==> src/rtl/taillight_pkg.sv <==
// Shared types and defaults for the tail-light sequencer.
package taillight_pkg;

  localparam int LAMPS_DEF = 3;
  localparam int DIV_DEF   = 4;

  typedef enum logic [2:0] {
    IDLE,
    LEFT,
    RIGHT,
    BRAKE,
    HAZARD
  } mode_e;

  // Sequencer state; phase is wide enough for up to 8 lamps per side.
  typedef struct packed {
    mode_e      mode;
    logic [3:0] phase;
  } seq_state_t;

  // Hazard outranks a single turn side, which outranks brake.
  function automatic mode_e select_mode(input logic hz, input logic lt,
                                        input logic rt, input logic brk);
    mode_e m;
    m = IDLE;
    if (hz)       m = HAZARD;
    else if (lt)  m = LEFT;
    else if (rt)  m = RIGHT;
    else if (brk) m = BRAKE;
    return m;
  endfunction

endpackage

==> src/rtl/tick_gen.sv <==
// Free-running prescaler: step is high for one clock out of every DIV.
module tick_gen
  import taillight_pkg::*;
#(
  parameter int DIV = DIV_DEF
) (
  input  logic clk,
  input  logic Reset,
  output logic step
);

  localparam int            CW   = (DIV > 1) ? $clog2(DIV) : 1;
  localparam logic [CW-1:0] LAST = CW'(DIV - 1);

  logic [CW-1:0] cnt_q, cnt_d;

  always_comb begin
    cnt_d = (cnt_q == LAST) ? '0 : cnt_q + CW'(1);
  end

  always_ff @(posedge clk) begin
    if (Reset) cnt_q <= '0;
    else       cnt_q <= cnt_d;
  end

  assign step = (cnt_q == LAST);

endmodule

==> src/rtl/taillight_seq.sv <==
// Tail-light sequencer: turn, hazard and brake patterns advanced once per step.
// Optional build macro TAILLIGHT_BRAKE_EN enables the brake input.
module taillight_seq
  import taillight_pkg::*;
#(
  parameter int LAMPS = LAMPS_DEF,
  parameter int DIV   = DIV_DEF
) (
  input  logic             clk,
  input  logic             Reset,
  input  logic             left,
  input  logic             right,
  input  logic             hazard,
  input  logic             brake,
  output logic [LAMPS-1:0] L,
  output logic [LAMPS-1:0] R,
  output logic             step
);

  localparam logic [3:0] LAST_PH = 4'(LAMPS);

  logic brk;
`ifdef TAILLIGHT_BRAKE_EN
  assign brk = brake;
`else
  logic brake_unused;
  assign brake_unused = brake;
  assign brk          = 1'b0;
`endif

  tick_gen #(.DIV(DIV)) u_tick (
    .clk  (clk),
    .Reset(Reset),
    .step (step)
  );

  seq_state_t       state_q, state_d;
  mode_e            sel_mode;
  logic             restart;
  logic [LAMPS-1:0] L_q, L_d, R_q, R_d, thermo;

  always_ff @(posedge clk) begin
    if (Reset) begin
      state_q <= '{mode: IDLE, phase: '0};
      L_q     <= '0;
      R_q     <= '0;
    end else if (step) begin
      state_q <= state_d;
      L_q     <= L_d;
      R_q     <= R_d;
    end
  end

  // Brake is not part of the mode while turning, so toggling it never restarts the sweep.
  always_comb begin
    sel_mode      = select_mode(hazard | (left & right), left, right, brk);
    restart       = (sel_mode != state_q.mode);
    state_d.mode  = sel_mode;
    state_d.phase = '0;
    case (sel_mode)
      LEFT, RIGHT: begin
        if (restart)                        state_d.phase = 4'd1;
        else if (state_q.phase == LAST_PH)  state_d.phase = '0;
        else                                state_d.phase = state_q.phase + 4'd1;
      end
      HAZARD:  state_d.phase = (restart || state_q.phase == 4'd0) ? 4'd1 : 4'd0;
      default: state_d.phase = '0;
    endcase
  end

  always_comb begin
    thermo = '0;
    for (int i = 0; i < LAMPS; i++) thermo[i] = (i < int'(state_d.phase));
    L_d = '0;
    R_d = '0;
    case (state_d.mode)
      LEFT: begin
        L_d = thermo;
        R_d = brk ? '1 : '0;
      end
      RIGHT: begin
        R_d = thermo;
        L_d = brk ? '1 : '0;
      end
      BRAKE: begin
        L_d = '1;
        R_d = '1;
      end
      HAZARD: begin
        L_d = state_d.phase[0] ? '1 : '0;
        R_d = state_d.phase[0] ? '1 : '0;
      end
      default: begin
        L_d = '0;
        R_d = '0;
      end
    endcase
  end

  assign L = L_q;
  assign R = R_q;

endmodule

==> config.mk <==
export PLATFORM = asap7
export DESIGN_NAME = taillight_seq
export DESIGN_NICKNAME = d
export VERILOG_FILES = /design/src/rtl/taillight_pkg.sv /design/src/rtl/tick_gen.sv /design/src/rtl/taillight_seq.sv
export SDC_FILE = /design/constraint.sdc
export NUM_CORES = 1
export LEC_CHECK = 0
export BUFFER_PORTS_ARGS = -buffer_cell BUFx4_ASAP7_75t_R
export CAP_MARGIN = 20
export CORE_AREA = 1.5 1.5 6.7 6.9
export CORNER = TC
export CTS_CLUSTER_SIZE = 12
export DETAILED_ROUTE_END_ITERATION = 7
export DIE_AREA = 0 0 8.2 8.4
export GPL_ROUTABILITY_DRIVEN = 1
export PLACE_DENSITY = 0.71
export SLEW_MARGIN = 30
export SYNTH_ARGS = -nofsm -noshare
export SYNTH_HDL_FRONTEND = slang
export SYNTH_HIERARCHICAL = 1
export SYNTH_MINIMUM_KEEP_SIZE = 0
export SYNTH_SLANG_ARGS = --single-unit
export TNS_END_PERCENT = 50
==> constraint.sdc <==
# times in ps, capacitances in fF
create_clock -name clk -period 770 [get_ports clk]
set_input_delay 154 -clock clk [delete_from_list [all_inputs] [get_ports clk]]
set_output_delay 154 -clock clk [all_outputs]
set_load 0.5 [all_outputs]
**Yosys cells after proc, flatten, opt, wreduce, memory -nomap -nowiden**

Cells that the tools add are included.

- Add/subtract/negate cells: 2
- $mul: 0
- Divide/modulo/power cells: 0
- Order comparisons: 3
- Equal/unequal tests: 7
- Shift-type cells: 0
- Muxes and demuxes: 10
- Bitwise gates (word level): 2
- Reduce and logical (&&, ||, !) cells: 4

Operators by type and width:

| kind | count |
|---|---|
| case mux 3 bit (3 select lines) | 2 |
| < comparator 1 x 4 -> 1 bit (first input constant) | 2 |
| two-way mux 4 bit | 2 |
| case mux 4 bit (2 select lines) | 1 |
| equality test 3 x 2 -> 1 bit (second input constant) | 2 |
| two-way mux 3 bit | 2 |
| adder 4 x 1 -> 4 bit (second input constant) | 1 |
| equality test 4 x 2 -> 1 bit (second input constant) | 1 |
| logical NOT 4 bit | 1 |
| < comparator 2 x 4 -> 1 bit (first input constant) | 1 |
| two-way mux 2 bit | 2 |
| OR reduction 2 bit | 2 |
| equality test 3 x 1 -> 1 bit (second input constant) | 1 |
| equality test 3 bit (second input constant) | 1 |
| != test 3 bit | 1 |
| adder 2 x 1 -> 2 bit (second input constant) | 1 |
| equality test 2 bit (second input constant) | 1 |
| AND 1 bit | 1 |
| logical OR 1 bit | 1 |
| two-way mux 1 bit | 1 |
| OR 1 bit | 1 |

- Register bits: 15
- Bits in latches: 0
- Memory bits (writable): 0
- ROM bits: 0
- Word-level logic and storage cells: 33
- Memories kept: 0

**Longest topological paths before layout**

Gate-level depths: netlist (run 1).

- Depth in word-level cells: 9
- Gate-level depth with buffers: 7
- Depth with buffers taken out: 6

**Hierarchy**

Netlist (run 1), hierarchy kept.

By module, submodules not included:

| module | times used | cells an instance | area each (µm²) | seq. area each (µm²) |
|---|---|---|---|---|
| taillight_seq | 1 | 100 | 11.766 | 3.791 |
| tick_gen | 1 | 7 | 1.123 | 0.583 |

**Least setup slack after synthesis (run 1)**

No wires, ideal clock.

- Path type: input to register
- From: in left
- To: reg R_q[0], in the netlist R[0]
- Arrival: 352.3 ps
- Required time: 763.2 ps
- Slack: 410.9 ps
- Stages: 7
- Buffers on the path: 1
- Path through: BUFx6f > AO21x2 > AND4x2 > OA31x2 > OAI21x1 > AO221x1 > OA211x2

- Cells in the longest elaborated chain, start to end: 9

RTL lines:

| what | RTL line | text |
|---|---|---|
| start: declaration | taillight_seq.sv:11 | `input logic left,` |
| AND 1 bit | taillight_seq.sv:56 | `sel_mode = select_mode(hazard \| (left & right), left, right, brk);` |
| OR 1 bit | taillight_seq.sv:56 |  |
| two-way mux 3 bit * | taillight_pkg.sv:26 | `if (hz) m = HAZARD;` |
| != test 3 bit | taillight_seq.sv:57 | `restart = (sel_mode != state_q.mode);` |
| logical OR 1 bit | taillight_seq.sv:66 | `HAZARD: state_d.phase = (restart \|\| state_q.phase == 4'd0) ? 4'd1 : 4'd0;` |
| two-way mux 1 bit | taillight_seq.sv:66 |  |
| case mux 4 bit (2 select lines) | taillight_seq.sv:60 | `case (sel_mode)` |
| < comparator 1 x 4 -> 1 bit or two-way mux 3 bit (tied branches) | taillight_seq.sv:73, taillight_seq.sv:91 |  |
| case mux 3 bit (3 select lines) * | taillight_seq.sv:76 | `case (state_d.mode)` |
| end signal: assignment | taillight_seq.sv:50 | `R_q <= R_d;` |
| end: declaration | taillight_seq.sv:40 | `logic [LAMPS-1:0] L_q, L_d, R_q, R_d, thermo;` |

Every way passes the cells marked *; elsewhere a longest branch is shown, timed or not.
A chain may end at the register's enable or synchronous reset.

**Worst setup path in the final report (run 1)**

- From: reg u_tick.cnt_q[0]
- To: out step

- Cells in the longest elaborated chain, start to end: 1

RTL lines:

| what | RTL line | text |
|---|---|---|
| start: declaration | tick_gen.sv:15 | `logic [CW-1:0] cnt_q, cnt_d;` |
| start signal: assignment | tick_gen.sv:23 | `else cnt_q <= cnt_d;` |
| equality test 2 bit | tick_gen.sv:26 | `assign step = (cnt_q == LAST);` |
| end: declaration | taillight_seq.sv:17 | `output logic step` |

No other way between the ends.

==> run summary, run 1 <==
The slowest stage of the critical path is the DFFHQNx1 cell. The post-route clock skew was 3.20 ps. The complex-gate fraction of the synthesized area was 0.225; the total of fill cells in the finished design was 159.

The number of rows created at floorplan was 19. The post-synthesis share of cell area spent on full adders, half adders and majority gates came out at 0. Dividing the detail-routed wire length by the instance count gives 1.34 um. For this block, the initial DRC count from the detailed router was 10.

The tools report the initial core utilization as 0.485. The basic-gate share of the synthesized area counting and, or, nand and nor cells was 0.300. Summed over all layers, the global routing overflow is 0.

Once detailed placement completed, the half-perimeter wirelength came to 161 um. In this run the critical register-to-register path is captured at state_q[6]. The clock passes through at most 2 buffers.

The number of cells on the worst reg-to-reg path is 4. The floorplan step defined a die boundary enclosing 68.9 um2. Summed negative setup slack over all endpoints: 0 ps.

The reported max-cap violation count was 0. The worst setup path is captured at an output port. The number of iterations in the first detailed-routing pass came out at 4. Clock tree synthesis selected as its root buffer the cell BUFx2. The worst setup path is launched from a flop. The worst hold path depth came out at 2. Final standard cell count with taps included and fillers excluded: 155. Combinational family with the most area after synthesis: simple AND/OR/NAND/NOR gates. The tools report the number of global-route vias before repair as 859.

Clock tree synthesis inserted a total of 3 buffers. The number of hold violations in the final report is 0. Synthesis produced 107 cells. The worst-skew pair later-pin latency came out at 44 ps. The total number of nets in the final design was 124. The count of nets left with antenna violations once routing finished came out at 0.

Counting I/O delays and the setup requirement, the final critical path takes 378 ps. The timing-limited maximum frequency was 2650 MHz. The reg-to-reg critical path startpoint is u_tick/cnt_q[0].

Dividing the synthesized area by the synthesized cell count gives 0.120 um2. The worst hold path begins at L[2]. The netlist area before placement was 12.9 um2.

The worst hold path terminates at L[2]. The first global-routing pass estimated 357 um of wire. The power per standard cell area is 3450 nW/um2. Setup violations remaining at the end of the flow were counted as 0. The total area inside the core boundary comes to 26.6 um2. For the number of pins with negative max-slew slack in the final report, the log shows 0. Setup repair after global routing left no endpoint under its margin. The logs give 0 for the number of hold buffers added after cts and 26 for the number of distinct library cell variants in the gate-level netlist after synthesis.

The weighted congestion at the end of routability-driven global placement came out at 0.486. Traced cell by cell, the critical path runs through NOR2x1 -> BUFx4. The CTS clock-pin slew for the worst setup and hold paths was 29 ps.

In this run, synthesis produced a sequential element count of 15. The number of levels the H-tree was split into was 1. After detailed routing, the number of remaining DRC violations is 0. The worst slew margin relative to its limit came out at 0.643. The floorplan die height is 8.40 um.

For the pin with the worst max-slew slack, the measured transition is 114 ps. For the total of cells resized after clock tree synthesis, the log shows 0. The maximum fanout count along the critical path was 15.

In this run the tool buffered the top-level ports with 11 buffer cells. The final critical-path share of the clock period was 0.491; the synthesis-to-finish area growth was 17.1%. The post-CTS setup buffer count was 0. The share of final-layout standard cells stronger than drive strength 1 was 0.368; the part of the Yosys area used for sequential elements was 0.339. For the total wire length after detailed routing, the log shows 208 um.

The clock net in this run drives a total of 15 sinks. The run gives 16 as the pin count of the biggest net entering global routing. The type of the most critical hold path was reg -> reg. The setup path with the least slack is of type reg -> out.

For this design the static power due to leakage is 14.0 nW. The run finished with clean final reports. The largest stage delay on the critical path is 68 ps. From left edge to right edge, the die measures 8.20 um.

The worst-case vdd ir drop was 1360 uV. TritonCTS built the clock tree. During I/O placement, the number of pins put on the boundary was 13.

The total routing resource utilization after global routing was 0.0400; the overall via count from detail_route was 935. In the routed layout, each cell is associated on average with a via count of 6.03. The count of antenna diodes in the layout came out at 0. The flop-to-flop setup slack is 488 ps, and the endpoint required time on the critical path is 616 ps. For this run, the number of Yosys warnings is 33.

The run gives 63.6 ps as the worst hold slack across all endpoints. Once placement completed, the tool counted placed cells totaling 151. The XOR/XNOR share of the synthesized area was 0.0396.

Counting every net in the synthesized netlist gives 113. STA puts the critical path data arrival time at 224 ps.
[registers in the layout (all words and copies together) (netlist names)]
register	count
state_q	7
L	3
R	3
u_tick/cnt_q	2
[through the flow]
stage | instance area, um2 | util | setup slack, ps | total power [mW]
finish | 15.1 | 0.567 | 392 | 0.0520
global route | 15.1 | 0.567 | 384 | 0.0531
CTS | 15.1 | 0.567 | 392 | 0.0521
detailed placement | 14.7 | 0.552 | 389 | 0.0358
global placement | 14.7 | 0.552 | 390 | 0.0357
floorplan | 12.9 | - | 411 | 0.0338
[layout by cell type, fill, tap and decap left out, drive strengths merged, types with 4 or more instances in the layout]
cell type,Yosys,routed
BUF,5,15
AND2,5,5
DFFHQN,15,15
OA211,9,9
NOR2,6,6
INV,18,18
AND4,8,8
NAND2,13,13
OR2,4,4
AO21,4,4
OA21,5,5
[where the power goes]
part / switching [mW] / total (mW) / internal [mW]
clock: 0.00780 / 0.0172 / 0.00943
sequential: 0.00102 / 0.0256 / 0.0246
combinational: 0.00425 / 0.00912 / 0.00487
[cells by family (layout without fill, tap and decap cells)]
kind of cell / after synthesis / in the layout
buffers and inverters: 23 / 33
AO/OA/AOI/OAI: 25 / 25
XOR/XNOR: 3 / 3
AND/OR/NAND/NOR: 41 / 41
flip-flops: 15 / 15
[cells in the mapped netlist (all sizes together)]
master,instances,area (um2)
INV,18,0.787
AO32,3,0.350
NOR2,6,0.525
BUF,5,0.452
AND2,5,0.496
AO221,2,0.292
NAND2,13,1.14
OA211,9,1.05
OA21,5,0.510
DFFHQN,15,4.37
OA31,1,0.219
AO21,4,0.365
OR4,1,0.102
AND3,1,0.0875
OAI21,1,0.117
AND4,8,0.846
OR2,4,0.408
OR3,3,0.262
XOR2,3,0.510
[worst max-delay path: cells and delay by family, from the launching register on]
kind / cells / cell delay (ps)
buffers and inverters: 1 / 48
AND/OR/NAND/NOR: 1 / 63
flip-flops: 1 / 68
[routing by layer]
layer	GRT usage	vias to the layer above	routed length, um
M7	0	-	0
M6	0	0	0
M5	0.0148	0	9
M4	0.0177	13	18
M3	0.0834	55	105
M2	0.0785	487	75
M1	-	380	-
[cell type report]
cell class                 instances  area [um2]  area share
tap                               38        1.11      0.0734
inverter                          18       0.787      0.0522
multi-input combinational         69        7.28       0.482
sequential                        15        4.37       0.290
clock buffer                       4       0.423      0.0280
timing repair buffer              11        1.12      0.0744
[worst max path at each step]
stage | slack, ps | from | to
after floorplan | 411 | left | R[0]
after global placement | 390 | left | R[0]
after detailed placement | 389 | left | R[0]
after CTS | 392 | u_tick/cnt_q[0] | step
after global routing | 384 | u_tick/cnt_q[0] | step
final | 392 | u_tick/cnt_q[0] | step
Power figures use the tool's default switching activity.
==> run 2: changes to the inputs <==
- clock period: 770 -> 388 ps (I/O delays scaled with it)
==> run summary, run 2 (synthesized netlist as in run 1, its figures left out) <==
The flow ran to the end, and the final reports show no timing, DRC or antenna violations. The setup path with the least slack is of type reg -> out. Global-route wire length before repair: 373 um. The detailed router placed 961 vias in this run. The startpoint identified for the worst register-to-register timing path is state_q[0].

Once detailed placement completed, the half-perimeter wirelength came to 168 um. DRC violation count after routing: 0. Leaving out fill and tap cells, the most frequent cell in the layout is INVx1. The die covers 68.9 um2. The combinational group share of total power came out at 0.177. Dividing total power by cell area gives a power density of 6830 nW/um2.

Post-CTS timing repair inserted 0 buffers for setup. Wire segments on M3 add up to 112 um in the final route. The share of final-layout standard cells stronger than drive strength 1 works out to 0.373. The count of input and output buffers works out to 11. The CTS clock-pin slew for the worst setup and hold paths is 29 ps. Kind of capture point of the worst setup path: an output port.

The utilization after layout is 0.571. The depth of the worst register-to-register path was 5; the number of iterations in the first detailed-routing pass was 2. The top register by number of flip-flops was state_q. The logs give 15 for the clock net sink count and 0.0263 mW for the net load switching power. The tightest hold path in the finished design has a slack of 62.7 ps. The floorplan die width is 8.20 um. TritonCTS built the clock tree. The final layout contains 125 nets. Clock share of power: 0.332. The M2 wire length was 85 um. The internal power component was 0.0774 mW; the worst-skew pair later-pin latency was 45 ps. The number of global-route vias before repair was 915. Setup repair after global routing left no endpoint under its margin.

The tightest min-delay check is of the reg -> reg type. The repair_antennas step left the layout with diodes totalling 0. Number of hold violations in the final report: 0.

The number of pins with negative max-slew slack in the final report is 0, and the global-route congestion overflow total is 0. The total routing resource utilization after global routing was 0.0422; the final standard cell count with taps included and fillers excluded was 156. The run gives 0 as the number of hold buffers added after cts. The tools report the flop-to-flop setup slack as 119 ps. The worst-case vdd ir drop came out at 2810 uV. The launching element of the worst setup path was u_tick/cnt_q[0]. The tool flagged a number of max-cap violations equal to 0.

For the final database, setup skew stands at 3.35 ps. Slew at the pin with the worst max-slew slack: 81.7 ps. The worst setup path is launched from a flop. Data on the critical path is required at its endpoint by 310 ps. Dividing the detail-routed wire length by the instance count gives 1.41 um. The total of fill cells in the finished design is 158. After the first detailed-routing iteration, the DRC count stood at 28. The library cells used most frequently in the layout, excluding fill and tap cells, are INVx1, DFFHQNx1, NAND2x1.

The relative contribution of sequential cells to total power is 0.491. Number of instances in the placed design: 152. Placeable core region: 26.6 um2. The run gives 14.1 nW as the leakage power summed over all cells. The fraction of power spent switching nets works out to 0.253. The critical path data arrival time came out at 199 ps.

The maximum fanout count along the critical path was 15. In this run the critical register-to-register path is captured at L[0]. Setup total negative slack on the finished layout was measured at 0 ps.

Wire segments on M4 add up to 12 um in the final route. The overall power of the completed layout came out at 0.104 mW. The pin count of the biggest net entering global routing was 16; the worst slew margin relative to its limit was 0.745.

The clock passes through at most 2 buffers. The minimum period implied by the final worst setup slack is 277 ps, and the total wire length after detailed routing is 220 um. Using the TritonRoute via totals, the vias-per-cell ratio works out to 6.16. After floorplanning, the core was divided into 19 placement rows. Buffers inserted during clock tree synthesis total 3. The critical path ends at step.

After clock tree synthesis, the repair step resized 0 gates. The tools report the CTS root buffer as BUFx2. Once detail routing completed, the nets flagged for antenna violations numbered 0. The final critical-path share of the clock period is 0.714, and the flip-flop count of the largest register, all copies and words added is 7. During I/O placement, the number of pins put on the boundary was 13.

Compared with the post-synthesis result, the final layout area differs by 17.8%. The total of endpoints with negative setup slack in the final report is 0. Timing would allow up to 3610 MHz. From bottom edge to top edge, the die measures 8.40 um.

For the number of levels the H-tree was split into, the log shows 1. For the initial core utilization, the log shows 0.485. At the end of routability-driven placement, the weighted congestion stood at 0.490.
## run 2: cell types whose count changed in the layout (fill, tap and decap cells not counted)
cell	previous run	this run
BUFx3	0	1
## run 2: area by class of cell
cell class,count,area [um2],area share
clock buffer,4,0.423,0.0279
inverter,18,0.787,0.0519
multi-input combinational,69,7.28,0.479
sequential,15,4.37,0.288
tap,38,1.11,0.0730
timing repair buffer,12,1.21,0.0797
## run 2: through the flow
step	instance area, um2	worst slack, ps
floorplan	12.9	105
global placement	14.8	85.2
detailed placement	14.8	83.1
CTS	15.2	110
global route	15.2	103
finish	15.2	111
## run 2: per-layer routing
metal	global-route usage	vias up	share of wire
M1	-	383	-
M2	0.0756	529	0.39
M3	0.0940	34	0.51
M4	0.0166	15	0.055
M5	0.0185	0	0.045
M6	0	0	0
M7	0	-	0
## run 2: worst min path at each step
| stage | from | endpoint | slack (ps) | depth (start not counted) |
|---|---|---|---|---|
| 6_report | R[2] | R[2] | 63 | 2 |
| 4_1_cts | R[2] | R[2] | 63 | 2 |
| 5_1_grt | Reset | R[2] | 63 | 3 |
| 3_5_place_dp | R[2] | R[2] | 63 | 2 |
| 2_1_floorplan | L[2] | L[2] | 63 | 2 |
| 3_3_place_gp | R[2] | R[2] | 64 | 2 |
## run 2: power groups by stage
stage | combinational [mW] | sequential (mW) | clock [mW]
after floorplan | 0.0147 | 0.0523 | 0
after global placement | 0.0182 | 0.0528 | 0
after detailed placement | 0.0184 | 0.0529 | 0
after CTS | 0.0185 | 0.0509 | 0.0347
after global routing | 0.0194 | 0.0510 | 0.0357
final | 0.0184 | 0.0509 | 0.0344
## run 2: worst max-delay path, stage by stage, from the launching register on
cell and delay (ps):
DFFHQNx1 68, NOR2x1 18, BUFx3 32, BUFx4 34
==> run 3: changes to the inputs <==
- ABC_AREA: not set -> 1
- CORE_AREA: 1.5 1.5 6.7 6.9 -> 1.5 1.5 6.8 7
- DIE_AREA: 0 0 8.2 8.4 -> 0 0 8.3 8.5
- PLACE_DENSITY: 0.71 -> 0.73
- clock period: 388 -> 240 ps (I/O delays scaled with it)
==> run summary, run 3 <==
No sink is reached through more buffers than the 2 on the longest clock path. Half-perimeter wire length after detailed placement: 170 um. Ranked by total cell area, the synthesized netlist is headed by DFFHQNx1, AOI21x1, OA21x2, INVx1, NAND2x1. The total routing resource utilization after global routing came out at 0.0395.

For the worst-skew pair later-pin latency, the log shows 42 ps. The overall via count from detail_route is 907, and the endpoint required time on the critical path is 278 ps. Routability-driven placement finished with a final weighted congestion of 0.469. The number of pins with negative max-slew slack in the final report is 0.

Before CTS, the worst setup slack after placement is -38.5 ps. The flop-to-flop setup slack was -7 ps; the routed length on M3 was 101 um. Most common library cell in the layout ignoring fill and taps: BUFx3. The flip-flop count of the largest register, all copies and words added is 7.

The repair_antennas step left the layout with diodes totalling 0. Data on the critical path arrives at its endpoint at 285 ps. The netlist area before placement was 13.2 um2. The number of clock buffers added by TritonCTS is 3. The checks that failed: negative setup slack. The run gives 144 as the total number of nets in the final design. The worst setup path is captured at a flop. The tools report the utilization after layout as 0.633.

On the worst path, the slowest cell contributes a delay of 61 ps. The run gives 0 as the reported max-cap violation count. Summed over all layers, the global routing overflow is 0.

The M2 wire length was 82 um; the remaining antenna violation count after routing was 0. The number of vias per cell came out at 5.18. The most numerous cell type found on the critical path is AOI21x1. The tools report the count of synthesis-stage warnings from yosys as 33.

The run finished, with violations left. After synthesis, the largest family of logic cells by area is compound AO/OA/AOI/OAI gates. The total area inside the core boundary comes to 26.9 um2.

The logs give 4 for the total of endpoints with negative setup slack in the final report and 113 for the post-synthesis net count. The slew at the pin with the worst max-slew slack is 115 ps. Summing all multi-input logic gate instances after layout gives 7.41 um2. Final critical-path share of the clock period: 1.03. In the final layout, flip-flops and latches occupy 4.37 um2. For the leakage power summed over all cells, the log shows 16.3 nW. Ranked by flip-flop count, first place goes to state_q. The worst path setup slack after routing came out at -6.87 ps. Synthesis-to-finish area growth: 28.6%.

The die covers 70.6 um2. Yosys instantiated no cell more often than INVx1. In this run the most critical hold path is launched from Reset. Synthesized area per cell: 0.124 um2.

The post-synthesis share of cell area spent on full adders, half adders and majority gates was 0; the count of input and output buffers was 11. The synthesized design contains 15 register bits. Depth of the worst register-to-register path: 7. The most used flip-flop cell after synthesis is DFFHQNx1. In this run the critical register-to-register path is captured at R[2]. Between clock sinks in the finished design, the worst skew comes to 3.35 ps.

In the routed design, unresolved DRC markers number 0. Counting I/O delays and the setup requirement, the final critical path takes 247 ps. The tools report the sort of element at the start of the critical path as a flop. The tools report the number of DRC markers after the initial detailed-route iteration as 9. Traced cell by cell, the critical path runs through OR3x1 -> XOR2x2 -> AOI211x1 -> OAI21x1 -> AOI21x1 -> NAND2x1 -> AOI21x1.

Measured along the y axis, the die boundary spans 8.50 um. For the number of rows created at floorplan, the log shows 19. TritonCTS built the clock tree. The post-synthesis cell type with the largest combined area is DFFHQNx1. The total M4 wirelength after detailed routing is 8 um, and the CTS clock-pin slew for the worst setup and hold paths is 27 ps. The netlist uses 26 different library cells. The commonest cells after synthesis are INVx1, DFFHQNx1, AOI21x1.

The number of global-route vias before repair is 922, and the complex-gate fraction of the synthesized area is 0.282. The tools report the endpoint of the worst hold-timing path as R[2]. Share of final-layout standard cells stronger than drive strength 1: 0.409. The floorplan step set the die width to 8.30 um. Along the worst hold path, the cell count comes to 2. The maximum fanout count along the critical path works out to 3. The total of fill cells in the finished design came out at 148. The slowest stage of the critical path is the DFFHQNx1 cell.

The share of the synthesized area in the top cell type is 0.331, and the count of buffering cells on the critical path with inverters included is 0. For the number of levels the H-tree was split into, the log shows 1. Setup repair after global routing could not meet its margin everywhere. The part of the Yosys area used for sequential elements was 0.331. The total I/O pin count is 13, and the clock net sink count is 15.

The tools report the worst slew margin relative to its limit as 0.639. The critical path in this run is classified as reg -> reg. Before antenna repair, the detailed router went through 2 iterations.

The number of hold violations in the final report was 0. The type of the most critical hold path is in -> reg. Category of cells accounting for the largest share of critical-path delay: compound AO/OA/AOI/OAI gates. Leaving out fill and tap cells, the most frequent cells in the layout are BUFx3, INVx1, DFFHQNx1.

The tools report the reg-to-reg critical path startpoint as state_q[2]. The worst-case vdd ir drop is 5290 uV, and the pin count of the biggest net entering global routing is 15. Dividing the detail-routed wire length by the instance count gives 1.16 um. Wires add up to 203 um. The XOR/XNOR share of the synthesized area came out at 0.0507. The number of standard cells after synthesis is 107, and the global-route wire length before repair is 367 um. The proportion of synthesized flip-flops having asynchronous set or reset works out to 0.

The basic-gate share of the synthesized area counting and, or, nand and nor cells was 0.227; the timing-limited maximum frequency was 4050 MHz. The power per standard cell area was 9950 nW/um2. The tree is rooted in a BUFx2. For the number of hold buffers added after cts, the log shows 0. The run gives 0.492 as the initial core utilization.
run 3: how the worst max path moves through the flow:
| stage | startpoint | endpoint | cells after the start |
|---|---|---|---|
| final | state_q[2] | R[2] | 7 |
| after global routing | state_q[5] | L[2] | 9 |
| after CTS | state_q[5] | R[2] | 9 |
| after detailed placement | right | R[2] | 11 |
| after global placement | right | R[2] | 11 |
| after floorplan | right | L[2] | 11 |
run 3: cells by family after synthesis:
logic type,count (synthesis)
AOI/OAI and AO/OA,34
xor gates and xnor gates,4
buffers and inverters,26
DFF,15
and+or+nand+nor,28
run 3: power breakdown:
part	switching (mW)	internal [mW]	total (mW)
clock	0.0225	0.0170	0.0395
combinational	0.0243	0.0224	0.0467
sequential	0.00298	0.0801	0.0830
run 3: routing by layer:
metal	part of all wire	global-route usage	vias to the layer above
M1	-	-	395
M2	0.40	0.0793	477
M3	0.50	0.0860	24
M4	0.039	0.0123	11
M5	0.054	0.0128	0
M6	0	0	0
M7	0	0	-
run 3: cell type report:
class                   instances  share of cell area
well taps                      38              0.0652
repair buffers                 30               0.164
clock buffers                   4              0.0172
multi-input cells              66               0.436
inverters                      22              0.0609
flip-flops and latches         15               0.257
run 3: what timing repair did:
action,CTS,global route
endpoints found under the setup margin,5,8
pin swaps,2,3
hold endpoints to repair,0,0
setup buffers,1,1
resized for setup,2,0
run 3: through the flow:
stage / instance area, um2 / cells / power (mW) / hold slack, ps / setup TNS [ps]
floorplan: 13.3 / 107 / 0.120 / 58.0 / -75.7
global placement: 16.5 / 169 / 0.131 / 65.8 / -226
detailed placement: 16.5 / 169 / 0.132 / 66.3 / -246
CTS: 16.9 / 174 / 0.171 / 25.2 / -14.9
global route: 17.0 / 175 / 0.175 / 24.6 / -93.2
finish: 17.0 / 175 / 0.169 / 26.3 / -16.2
